## config.mk

```make
export PLATFORM = ihp-sg13g2
export DESIGN_NAME = imem_loader_flat
export DESIGN_NICKNAME = d
export VERILOG_FILES = /design/src/rtl/imem_loader_pkg.sv /design/src/rtl/imem_loader_if.sv /design/src/rtl/imem_loader_csum.sv /design/src/rtl/imem_loader.sv /design/src/flat_wrapper.sv
export SDC_FILE = /design/constraint.sdc
export NUM_CORES = 1
export LEC_CHECK = 0
export BUFFER_PORTS_ARGS = -buffer_cell sg13g2_buf_2
export CORE_UTILIZATION = 45
export CTS_CLUSTER_SIZE = 6
export DETAILED_ROUTE_END_ITERATION = 8
export PLACE_DENSITY_LB_ADDON = 0.05
export SETUP_SLACK_MARGIN = 0.5
export SLEW_MARGIN = 20
export SYNTH_ARGS = -nofsm -noshare
export SYNTH_HDL_FRONTEND = slang
export SYNTH_SLANG_ARGS = --single-unit
```

## constraint.sdc

```tcl
create_clock -name clock -period 3.35 [get_ports clock]
set_input_delay 0.67 -clock clock [delete_from_list [all_inputs] [get_ports clock]]
set_output_delay 0.67 -clock clock [all_outputs]
set_load 0.02 [all_outputs]
```

## src/rtl/imem_loader_pkg.sv

```systemverilog
// imem_loader_pkg: shared loader/processor definitions.
//   WORD_W     - instruction byte width
//   DEF_ADDR_W - default instruction-memory address width (matches the IF PC)
//   state_t    - loader FSM state encoding
package imem_loader_pkg;
   localparam int WORD_W = 8;
   localparam int DEF_ADDR_W = 8;
   typedef enum logic [2:0] {
      IDLE = 3'd0,
      LEN  = 3'd1,
      DATA = 3'd2,
      CHK  = 3'd3,
      DONE = 3'd4,
      ERR  = 3'd5
   } state_t;
endpackage

```

## src/rtl/imem_loader_if.sv

```systemverilog
// imem_loader_if: loader control, byte stream and instruction-memory write bus.
//   master (driver/observer side): start, in_valid, in_data out; the rest in
//   slave  (loader side): in_ready, mem_we, mem_addr, mem_wdata, cpu_hold, done, error out
interface imem_loader_if import imem_loader_pkg::*; #(parameter int ADDR_W = DEF_ADDR_W);
   logic start;
   logic in_valid;
   logic [WORD_W-1:0] in_data;
   logic in_ready;
   logic mem_we;
   logic [ADDR_W-1:0] mem_addr;
   logic [WORD_W-1:0] mem_wdata;
   logic cpu_hold;
   logic done;
   logic error;
   modport master (
      output start, in_valid, in_data,
      input  in_ready, mem_we, mem_addr, mem_wdata, cpu_hold, done, error
   );
   modport slave (
      input  start, in_valid, in_data,
      output in_ready, mem_we, mem_addr, mem_wdata, cpu_hold, done, error
   );
endinterface

```

## src/rtl/imem_loader_csum.sv

```systemverilog
// imem_loader_csum: 8-bit modulo-256 running sum with clear and enable.
//   clock, reset - system clock, async active-high reset
//   clr          - clear sum (has priority over en)
//   en           - add data to sum
//   data, sum    - input byte, running sum
module imem_loader_csum import imem_loader_pkg::*; (
   input  logic              clock,
   input  logic              reset,
   input  logic              clr,
   input  logic              en,
   input  logic [WORD_W-1:0] data,
   output logic [WORD_W-1:0] sum
);
   always_ff @(posedge clock or posedge reset)
      if (reset) sum <= '0;
      else if (clr) sum <= '0;
      else if (en) sum <= sum + data;
endmodule

```

## src/rtl/imem_loader.sv

```systemverilog
// imem_loader: streams a length byte plus N bytes into instruction memory, holding the CPU until done.
//   clock, reset - system clock, async active-high reset
//   bus (slave)  - start pulse, valid/ready byte stream, memory write port,
//                  cpu_hold / done / error status (all outputs registered)
//   IMEM_LOADER_CHECKSUM_EN - when defined, a trailing modulo-256 checksum byte
//                  is verified after the data (CHK state); mismatch leads to ERR
module imem_loader import imem_loader_pkg::*; #(
   parameter int ADDR_W    = DEF_ADDR_W,
   parameter int BASE_ADDR = 0
) (
   input logic        clock,
   input logic        reset,
   imem_loader_if.slave bus
);
   state_t state;
   logic [ADDR_W-1:0] count;
   logic [WORD_W-1:0] len;
   logic xfer;
   logic last;
   logic load_start;
   assign xfer = bus.in_valid & bus.in_ready;
   // len==0 wraps to 255 here, so a zero length means 256 bytes
   assign last = WORD_W'(count) == len - 1'b1;
   assign load_start = bus.start & (state == IDLE || state == DONE || state == ERR);
`ifdef IMEM_LOADER_CHECKSUM_EN
   logic [WORD_W-1:0] sum;
   imem_loader_csum u_csum (
      .clock(clock),
      .reset(reset),
      .clr  (load_start),
      .en   (xfer && state == DATA),
      .data (bus.in_data),
      .sum  (sum)
   );
`endif
   always_ff @(posedge clock or posedge reset)
      if (reset) begin
         state         <= IDLE;
         bus.in_ready  <= 1'b0;
         bus.mem_we    <= 1'b0;
         bus.mem_addr  <= ADDR_W'(BASE_ADDR);
         bus.mem_wdata <= '0;
         bus.cpu_hold  <= 1'b1;
         bus.done      <= 1'b0;
         bus.error     <= 1'b0;
         count         <= '0;
         len           <= '0;
      end else begin
         bus.mem_we <= 1'b0;
         if (load_start) begin
            state        <= LEN;
            bus.in_ready <= 1'b1;
            bus.cpu_hold <= 1'b1;
            bus.done     <= 1'b0;
            bus.error    <= 1'b0;
            count        <= '0;
         end else if (xfer && state == LEN) begin
            len   <= bus.in_data;
            state <= DATA;
         end else if (xfer && state == DATA) begin
            // write lands the cycle after the transfer
            bus.mem_we    <= 1'b1;
            bus.mem_addr  <= ADDR_W'(BASE_ADDR) + count;
            bus.mem_wdata <= bus.in_data;
            count         <= count + 1'b1;
            if (last) begin
`ifdef IMEM_LOADER_CHECKSUM_EN
               state <= CHK;
`else
               // release the pipeline together with the final write pulse
               state        <= DONE;
               bus.in_ready <= 1'b0;
               bus.done     <= 1'b1;
               bus.cpu_hold <= 1'b0;
`endif
            end
         end
`ifdef IMEM_LOADER_CHECKSUM_EN
         else if (xfer && state == CHK) begin
            state        <= bus.in_data == sum ? DONE : ERR;
            bus.in_ready <= 1'b0;
            bus.done     <= bus.in_data == sum;
            bus.error    <= bus.in_data != sum;
            bus.cpu_hold <= bus.in_data != sum;
         end
`endif
      end
endmodule

```

## src/flat_wrapper.sv

```systemverilog
// flat-port wrapper written by rule: the top's interface ports become plain ports
module imem_loader_flat import imem_loader_pkg::*;
#(
   parameter int ADDR_W    = DEF_ADDR_W,
   parameter int BASE_ADDR = 0
)
  (clock, reset, bus_start, bus_in_valid, bus_in_data, bus_in_ready, bus_mem_we, bus_mem_addr, bus_mem_wdata, bus_cpu_hold, bus_done, bus_error);
  imem_loader_if #(.ADDR_W(ADDR_W)) bus_i ();
  input logic clock;
  input logic reset;
  input wire logic [$bits(bus_i.start)-1:0] bus_start;
  input wire logic [$bits(bus_i.in_valid)-1:0] bus_in_valid;
  input wire logic [$bits(bus_i.in_data)-1:0] bus_in_data;
  output wire logic [$bits(bus_i.in_ready)-1:0] bus_in_ready;
  output wire logic [$bits(bus_i.mem_we)-1:0] bus_mem_we;
  output wire logic [$bits(bus_i.mem_addr)-1:0] bus_mem_addr;
  output wire logic [$bits(bus_i.mem_wdata)-1:0] bus_mem_wdata;
  output wire logic [$bits(bus_i.cpu_hold)-1:0] bus_cpu_hold;
  output wire logic [$bits(bus_i.done)-1:0] bus_done;
  output wire logic [$bits(bus_i.error)-1:0] bus_error;
  assign bus_i.start = bus_start;
  assign bus_i.in_valid = bus_in_valid;
  assign bus_i.in_data = bus_in_data;
  assign bus_in_ready = bus_i.in_ready;
  assign bus_mem_we = bus_i.mem_we;
  assign bus_mem_addr = bus_i.mem_addr;
  assign bus_mem_wdata = bus_i.mem_wdata;
  assign bus_cpu_hold = bus_i.cpu_hold;
  assign bus_done = bus_i.done;
  assign bus_error = bus_i.error;
  imem_loader #(.ADDR_W(ADDR_W), .BASE_ADDR(BASE_ADDR)) u_core (.clock(clock), .reset(reset), .bus(bus_i));
endmodule
```

## ihp-sg13g2_excerpts/config.mk

```make
# From ihp-sg13g2/config.mk (excerpt)
# A value set with ?= is a default, which the design's own settings replace.
export DONT_USE_CELLS += \
sg13g2_lgcp_1 \
sg13g2_sighold \
sg13g2_slgcp_1 \
sg13g2_dfrbp_2
export CORE_MARGIN ?= 17.5
export PLACE_DENSITY ?= 0.65
export MIN_ROUTING_LAYER    ?= Metal2
export MAX_ROUTING_LAYER    ?= Metal5
```

## ihp-sg13g2_excerpts/tech.lef

```lef
# From ihp-sg13g2/lef/sg13g2_tech.lef (excerpt)
LAYER Metal2
  TYPE ROUTING ;
  DIRECTION VERTICAL ;
  PITCH 0.48 ;
  WIDTH 0.20 ;
END Metal2
LAYER Metal3
  TYPE ROUTING ;
  DIRECTION HORIZONTAL ;
  PITCH 0.42 ;
  WIDTH 0.20 ;
END Metal3
LAYER Metal4
  TYPE ROUTING ;
  DIRECTION VERTICAL ;
  PITCH 0.48 ;
  WIDTH 0.20 ;
END Metal4
LAYER Metal5
  TYPE ROUTING ;
  DIRECTION HORIZONTAL ;
  PITCH 0.42 ;
  WIDTH 0.20 ;
END Metal5
# From ihp-sg13g2/lef/sg13g2_stdcell.lef (excerpt)
SITE CoreSite
  CLASS CORE ;
  SIZE 0.48 BY 3.78 ;
END CoreSite
```

## ihp-sg13g2_excerpts/setRC.tcl

```tcl
# From ihp-sg13g2/setRC.tcl (excerpt)
# Resistance in kohm and capacitance in pF, per um of wire. Final timing uses extracted values instead.
set_layer_rc -layer Metal2 -resistance 2.53519E-03 -capacitance 1.69121E-04
set_layer_rc -layer Metal3 -resistance 1.54329E-03 -capacitance 1.82832E-04
set_layer_rc -layer Metal4 -resistance 6.31424E-04 -capacitance 1.66454E-04
set_layer_rc -layer Metal5 -resistance 6.84051E-04 -capacitance 8.57431E-05
set_wire_rc -signal -resistance 2.07259E-03 -capacitance 1.73072E-04
set_wire_rc -clock -resistance 2.48603E-03 -capacitance 1.44812E-04
```

## ihp-sg13g2_excerpts/cells.lib

```liberty
/* An excerpt, not the whole library; the values are those that the flow read. Cells: for some kinds
   of gate, the type with the most instances after synthesis. It also covers part of the worst setup
   path after layout. Delay tables are given for some arcs of that path, cut to the rows and columns
   near its slews and loads. Where several tables fit an arc's edges, the slowest sets its delay;
   tables that set no delay on this path are left out. The other tables are samples, cut to their
   first index points. Everything else is left out. */
/* ihp-sg13g2/lib/sg13g2_stdcell_typ_1p20V_25C.lib */
library (sg13g2_stdcell_typ_1p20V_25C) {
  delay_model : table_lookup;
  capacitive_load_unit (1,pf);
  leakage_power_unit : "1pW";
  time_unit : "1ns";
  voltage_unit : "1V";
  input_threshold_pct_fall : 50;
  input_threshold_pct_rise : 50;
  nom_temperature : 25;
  nom_voltage : 1.2;
  output_threshold_pct_fall : 50;
  output_threshold_pct_rise : 50;
  slew_lower_threshold_pct_fall : 20;
  slew_lower_threshold_pct_rise : 20;
  slew_upper_threshold_pct_fall : 80;
  slew_upper_threshold_pct_rise : 80;
  operating_conditions (sg13g2_stdcell_typ_1p20V_25C) {
    process : 1;
    temperature : 25;
    voltage : 1.2;
  }
  power_lut_template (POWER_7x7ds1) {
    variable_1 : input_transition_time;
    variable_2 : total_output_net_capacitance;
  }
  lu_table_template (TIMING_DELAY_7x7ds1) {
    variable_1 : input_net_transition;
    variable_2 : total_output_net_capacitance;
  }
  power_lut_template (passive_POWER_7x1ds1) {
    variable_1 : input_transition_time;
  }
  cell (sg13g2_and4_2) {
    area : 16.3296;
    pin (X) {
      direction : "output";
      function : "(A*B*C*D)";
      timing () {
        related_pin : "D";
        timing_sense : positive_unate;
        timing_type : combinational;
        cell_rise (TIMING_DELAY_7x7ds1) {
          index_1 ("0.0186, 0.0966, 0.174");
          index_2 ("0.001, 0.0468, 0.078");
          values ( \
            "0.16799, 0.266941, 0.314442", \
            "0.1966, 0.295924, 0.343739", \
            "0.218312, 0.318436, 0.366087" \
          );
        }
      }
    }
    pin (A) {
      direction : "input";
      capacitance : 0.00237367;
      rise_capacitance : 0.00236495;
      fall_capacitance : 0.0023824;
    }
    pin (B) {
      direction : "input";
      capacitance : 0.00249258;
      rise_capacitance : 0.00253172;
      fall_capacitance : 0.00245345;
    }
    pin (C) {
      direction : "input";
      capacitance : 0.00249039;
      rise_capacitance : 0.00253879;
      fall_capacitance : 0.00244199;
    }
    pin (D) {
      direction : "input";
      capacitance : 0.0024971;
      rise_capacitance : 0.00255491;
      fall_capacitance : 0.00243929;
    }
  }
  cell (sg13g2_buf_2) {
    area : 9.072;
    pin (X) {
      direction : "output";
      function : "A";
      timing () {
        related_pin : "A";
        timing_sense : positive_unate;
        timing_type : combinational;
        cell_rise (TIMING_DELAY_7x7ds1) {
          index_1 ("0.0186, 0.0966");
          index_2 ("0.001, 0.0468, 0.078");
          values ( \
            "0.0560683, 0.126202, 0.169967", \
            "0.0935084, 0.164723, 0.20844" \
          );
        }
      }
    }
    pin (A) {
      direction : "input";
      capacitance : 0.00261926;
      rise_capacitance : 0.002663;
      fall_capacitance : 0.00257552;
    }
  }
  cell (sg13g2_dfrbpq_1) {
    area : 48.9888;
    cell_leakage_power : 510.516;
    pin (Q) {
      direction : "output";
      function : "IQ";
    }
    pin (CLK) {
      direction : "input";
      capacitance : 0.00276968;
      rise_capacitance : 0.00296935;
      fall_capacitance : 0.00253673;
      internal_power () {
        rise_power (passive_POWER_7x1ds1) {
          index_1 ("0.0186, 0.0966, 0.174");
          values ( \
            "0.0110468, 0.0106605, 0.0106869" \
          );
        }
      }
    }
    pin (D) {
      direction : "input";
      capacitance : 0.00141962;
      rise_capacitance : 0.00140953;
      fall_capacitance : 0.00142972;
    }
    pin (RESET_B) {
      direction : "input";
      capacitance : 0.00508666;
      rise_capacitance : 0.00509659;
      fall_capacitance : 0.00507838;
    }
    ff (IQ,IQN) {
      clear : "RESET_B'";
      clocked_on : "CLK";
      next_state : "D";
    }
  }
  cell (sg13g2_inv_4) {
    area : 10.8864;
    pin (Y) {
      direction : "output";
      function : "!(A)";
      timing () {
        related_pin : "A";
        timing_sense : negative_unate;
        timing_type : combinational;
        cell_rise (TIMING_DELAY_7x7ds1) {
          index_1 ("0.3294, 0.6408, 1.263");
          index_2 ("0.001, 0.0936");
          values ( \
            "0.0459545, 0.212193", \
            "0.0547583, 0.287164", \
            "0.0626853, 0.384039" \
          );
        }
      }
    }
    pin (A) {
      direction : "input";
      capacitance : 0.0112211;
      rise_capacitance : 0.0114223;
      fall_capacitance : 0.0110198;
    }
  }
  cell (sg13g2_mux2_1) {
    area : 18.144;
    cell_leakage_power : 246.339;
    pin (X) {
      direction : "output";
      function : "(!S*A0)+(S*A1)";
      internal_power () {
        related_pin : "S";
        rise_power (POWER_7x7ds1) {
          index_1 ("0.0186, 0.0966");
          index_2 ("0.001, 0.0234");
          values ( \
            "0.00907677, 0.00945737", \
            "0.00898543, 0.00934673" \
          );
        }
      }
    }
    pin (A0) {
      direction : "input";
      capacitance : 0.00278055;
      rise_capacitance : 0.00282301;
      fall_capacitance : 0.00273808;
    }
    pin (A1) {
      direction : "input";
      capacitance : 0.00288461;
      rise_capacitance : 0.0029269;
      fall_capacitance : 0.00284232;
    }
    pin (S) {
      direction : "input";
      capacitance : 0.00505031;
      rise_capacitance : 0.00509659;
      fall_capacitance : 0.00500403;
    }
  }
  cell (sg13g2_nand2_1) {
    area : 7.2576;
    cell_leakage_power : 81.2456;
    pin (Y) {
      direction : "output";
      function : "!(A*B)";
    }
    pin (A) {
      direction : "input";
      capacitance : 0.00288593;
      rise_capacitance : 0.00292764;
      fall_capacitance : 0.00284422;
    }
    pin (B) {
      direction : "input";
      capacitance : 0.00297812;
      rise_capacitance : 0.00309603;
      fall_capacitance : 0.0028602;
    }
  }
  cell (sg13g2_nand4_1) {
    area : 10.8864;
    pin (Y) {
      direction : "output";
      function : "!(A*B*C*D)";
      timing () {
        related_pin : "A";
        timing_sense : negative_unate;
        timing_type : combinational;
        cell_fall (TIMING_DELAY_7x7ds1) {
          index_1 ("0.0186, 0.0966");
          index_2 ("0.039, 0.0648, 0.108");
          values ( \
            "0.358715, 0.560983, 0.899797", \
            "0.392465, 0.595222, 0.934148" \
          );
        }
      }
      timing () {
        related_pin : "C";
        timing_sense : negative_unate;
        timing_type : combinational;
        cell_fall (TIMING_DELAY_7x7ds1) {
          index_1 ("0.0186, 0.0966");
          index_2 ("0.001, 0.0234, 0.039");
          values ( \
            "0.0791897, 0.257114, 0.379621", \
            "0.10484, 0.287102, 0.410026" \
          );
        }
      }
    }
    pin (A) {
      direction : "input";
      capacitance : 0.00287103;
      rise_capacitance : 0.00290247;
      fall_capacitance : 0.00283958;
    }
    pin (B) {
      direction : "input";
      capacitance : 0.00301034;
      rise_capacitance : 0.00310698;
      fall_capacitance : 0.00291369;
    }
    pin (C) {
      direction : "input";
      capacitance : 0.00302907;
      rise_capacitance : 0.00313842;
      fall_capacitance : 0.00291972;
    }
    pin (D) {
      direction : "input";
      capacitance : 0.00299934;
      rise_capacitance : 0.00312127;
      fall_capacitance : 0.00287742;
    }
  }
  cell (sg13g2_nor2_1) {
    area : 7.2576;
    cell_leakage_power : 82.9235;
    pin (Y) {
      direction : "output";
      function : "!(A+B)";
      timing () {
        related_pin : "B";
        timing_sense : negative_unate;
        timing_type : combinational;
        cell_rise (TIMING_DELAY_7x7ds1) {
          index_1 ("0.0186, 0.0966");
          index_2 ("0.001, 0.0234");
          values ( \
            "0.0354437, 0.167884", \
            "0.0583183, 0.203188" \
          );
        }
      }
    }
    pin (A) {
      direction : "input";
      capacitance : 0.00304068;
      rise_capacitance : 0.00301218;
      fall_capacitance : 0.00306918;
    }
    pin (B) {
      direction : "input";
      capacitance : 0.00291906;
      rise_capacitance : 0.00299277;
      fall_capacitance : 0.00284534;
    }
  }
  cell (sg13g2_xor2_1) {
    area : 14.5152;
    pin (X) {
      direction : "output";
      function : "(A^B)";
      timing () {
        related_pin : "B";
        timing_sense : positive_unate;
        timing_type : combinational;
        when : "!A";
        cell_fall (TIMING_DELAY_7x7ds1) {
          index_1 ("0.0966, 0.174");
          index_2 ("0.001, 0.0234");
          values ( \
            "0.112178, 0.174534", \
            "0.133433, 0.197358" \
          );
        }
      }
    }
    pin (A) {
      direction : "input";
      capacitance : 0.00574527;
      rise_capacitance : 0.00581365;
      fall_capacitance : 0.00567688;
    }
    pin (B) {
      direction : "input";
      capacitance : 0.00513561;
      rise_capacitance : 0.00521677;
      fall_capacitance : 0.00505445;
    }
  }
}
```

# == Cells and area after synthesis, for the excerpt's cell types ==
# synth_cell_usage
lib_cell,count,total_area_um2
dfrbpq_1,39,1910.6
mux2_1,26,471.7
nand2_1,12,87.1
nor2_1,11,79.8
xor2_1,6,87.1
nand4_1,2,21.8
and4_2,1,16.3
inv_4,1,10.9
other types (19),59,609.6
total,157,3295.0

# == Worst setup path after layout, arc by arc ==
# With extracted wires. A load is pins plus wire; the timer also models wire resistance, so a delay can differ from the table's value at that load.
# layout_path_start
path_type,input port to flip-flop
input_arrival_ns,0.6700
# layout_path_arcs
lib_cell,pins,edges,input_wire_delay_ns,in_slew_ns,load_cap_pF,arc_delay_ns
buf_2,A to X,rise to rise,0.0000,0.0001,0.0078,0.0576
nand4_1,A to Y,rise to fall,0.0001,0.0266,0.0472,0.4259
inv_4,A to Y,fall to rise,0.0010,0.5291,0.0416,0.1424
and4_2,D to X,rise to rise,0.0010,0.1297,0.0236,0.2550
nand4_1,C to Y,rise to fall,0.0004,0.0812,0.0061,0.1408
xor2_1,B to X,fall to fall,0.0000,0.1163,0.0033,0.1239
nor2_1,B to Y,fall to rise,0.0000,0.0565,0.0020,0.0529
# layout_capture
arrival_time_ns,1.8709
required_time_ns,3.4507
path_slack_ns,1.5798

==> out/qor.csv <==
metric;value;unit
synth_top_area_share;58.0;%
hpwl;4070;µm
wl;5270;µm
antenna_found_initial;0;
cp_max_fo;7;
tightest_slew;0.529;ns
clk_pin_slew;0.04;ns
nFillCells;408;
ys_types;27;
grt_overflow;0;
setup_viol;0;
drv_cap;0;
setup_tns;0;ns
layout-drive-gt1-share;23.4;%
ant_nets;0;
die_width;121;µm
timing.final.ws_setup;1.58;ns
hold_buffers;0;
maxSlewViolCount;0;
intPower;1.26;mW
cts_tree;done;
worstSkewPairLatency;0.22;ns
ff2ff_path_depth;7;
initial_core_util;46.6;%
viasPerCell;5.95;
grtUsageTotal;5.40;%
cts_sinks;39;
antenna_cells;0;
cp-end-kind;flip-flop;
wl_metal4;49;µm
htree_num_levels;3;
cts-buffers-inserted;9;
ff_latch_area;0.00191;mm²
rows;22;
ys_ff_latch;39;
syn-num-nets;169;
postCtsSetupBuffers;0;
dpl_cell_area;0.00359;mm²
yosys-top-cells-count;dfrbpq_1, mux2_1, nand2_1, nor2_1, xnor2_1;
power_density;455;mW/mm²
synth_most_common_cell;dfrbpq_1;
grt_pass1_vias;1245;
fin_crit_sh;52.8;%
syn_to_final_growth;13.2;%
required;3.45;ns
ir_drop;0.00313;V
syn-mean-instance-area;21.0;µm²
grt_pass1_wl;8220;µm
clkPwrFrac;11.6;%
multi_input_area;0.00128;mm²
drv_fanout;0;
wl_metal2;2990;µm
metal3RoutedLength;2240;µm
power_frac_seq;59.4;%
leakage;225;nW
critPathKind;in -> reg;
gp_congestion;0.468;
drtIter0Drc;85;
final_area;0.00373;mm²
finalPower;1.70;mW
yosysWarnings;1;
hold_violations;0;
syn_inst;157;
worstHoldPathCells;2;
wl_per_cell;26.2;µm
io_buffers;31;
grt_max_degree;9;
hp-class;reg -> reg;
power.net_switching;433;µW
relSlewSlack;78.9;%
combPwrFrac;28.9;%
switching_share;25.5;%
skew;0.00249;ns
cts_buffer_depth;2;
synth-main-ff-cell;dfrbpq_1;
die-height;121;µm
syn_area;0.00329;mm²
vias;1196;
cp_data_arrival_time;1.87;ns
yosys-top-cells-area;dfrbpq_1, mux2_1, xnor2_1;
status;finished clean;
nets;214;
min_period;1.77;ns
yosysTopAreaCell;dfrbpq_1;
place_ws;1.31;ns
cts.repair.resized;0;
tap_cells;0;
firstDrtPassIters;4;
rsz0062_at_grt;false;
drc;0;
ioPinCount;33;
final_core_util;52.8;%
cts_root_buf;buf_4;
core;0.00707;mm²
fmax;0.565;GHz
cp-start-kind;primary input;
die-area;0.0145;mm²
ys_seq_area_share;58.0;%
==> flip-flops by register name (all words and copies together), names as in the netlist, 3 cells and up <==
register and cells:
u_core.state 3, u_core.len 8, u_core.count 8, u_core.bus.mem_wdata 8, u_core.bus.mem_addr 8
==> metal layers <==
metal   vias up  track usage [%]  part of all wire (%)
Metal3       13             8.22                    42
Metal2      534             14.1                    57
Metal4        0                0                  0.93
Metal1      649                -                     -
Metal5        -                0                     0
==> through the flow <==
stage / instances / hold slack, ns
after floorplan: 157 / 0.291
after global placement: 191 / 0.274
after detailed placement: 191 / 0.285
after CTS: 201 / 0.296
after global routing: 201 / 0.309
final: 201 / 0.292
==> cell usage in the layout (no fill, tap or decap), drive strengths merged <==
cell type  instances
nand3              1
xor2               6
and2               3
nor2b              1
xnor2              9
a21oi              3
inv                8
nand2b             7
a21o               4
nand2             12
tielo              1
nor3               6
nor2              12
and3               1
buf               49
nor4               6
nand4              2
dfrbpq            39
and4               1
mux2              26
o21ai              4
==> kinds of logic after synthesis <==
| group | after synthesis | synth area share (%) |
|---|---|---|
| XOR/XNOR | 15 | 6.61 |
| other | 1 | 0.220 |
| buffers and inverters | 13 | 2.86 |
| flip-flops | 39 | 58.0 |
| AO/OA/AOI/OAI | 11 | 3.63 |
| AND/OR/NAND/NOR | 52 | 14.4 |
| multiplexers | 26 | 14.3 |
==> critical path, cell delays in order <==
cell,delay [ns]
buf_2,0.06
nand4_1,0.43
inv_4,0.14
and4_2,0.25
nand4_1,0.14
xor2_1,0.12
nor2_1,0.05
==> power groups by stage <==
| stage | clock network (mW) | registers [mW] | logic (mW) |
|---|---|---|---|
| after floorplan | 0 | 1.04 | 0.320 |
| after global placement | 0 | 1.01 | 0.492 |
| after detailed placement | 0 | 1.02 | 0.500 |
| after CTS | 0.205 | 1.01 | 0.504 |
| after global routing | 0.221 | 1.03 | 0.544 |
| final | 0.198 | 1.01 | 0.491 |
==> worst paths after layout <==
check | slack [ns] | startpoint | endpoint
max in group asynchronous | 1.82 | reset | u_core.len[6]$_DFFE_PP0P_
worst min-delay path | 0.29 | u_core.bus.mem_addr[5]$_DFFE_PP0P_ | u_core.bus.mem_addr[5]$_DFFE_PP0P_
worst min register to register | 0.29 | u_core.bus.mem_addr[5]$_DFFE_PP0P_ | u_core.bus.mem_addr[5]$_DFFE_PP0P_
worst max register to register | 1.79 | u_core.state[0]$_DFFE_PP0P_ | u_core.count[7]$_DFFE_PP0P_
min in group asynchronous | 0.81 | reset | u_core.len[0]$_DFFE_PP0P_
worst max-delay path | 1.58 | bus_in_valid | u_core.count[7]$_DFFE_PP0P_
==> area by class of cell <==
cell class / count / share of cell area, %
Inverter: 7 / 1.17
Clock inverter: 1 / 0.146
Tie cell: 1 / 0.195
Clock buffer: 9 / 3.50
Multi-Input combinational cell: 104 / 34.4
Sequential cell: 39 / 51.2
Timing Repair Buffer: 40 / 9.34
Note: power is estimated with default switching activity, not from simulation.
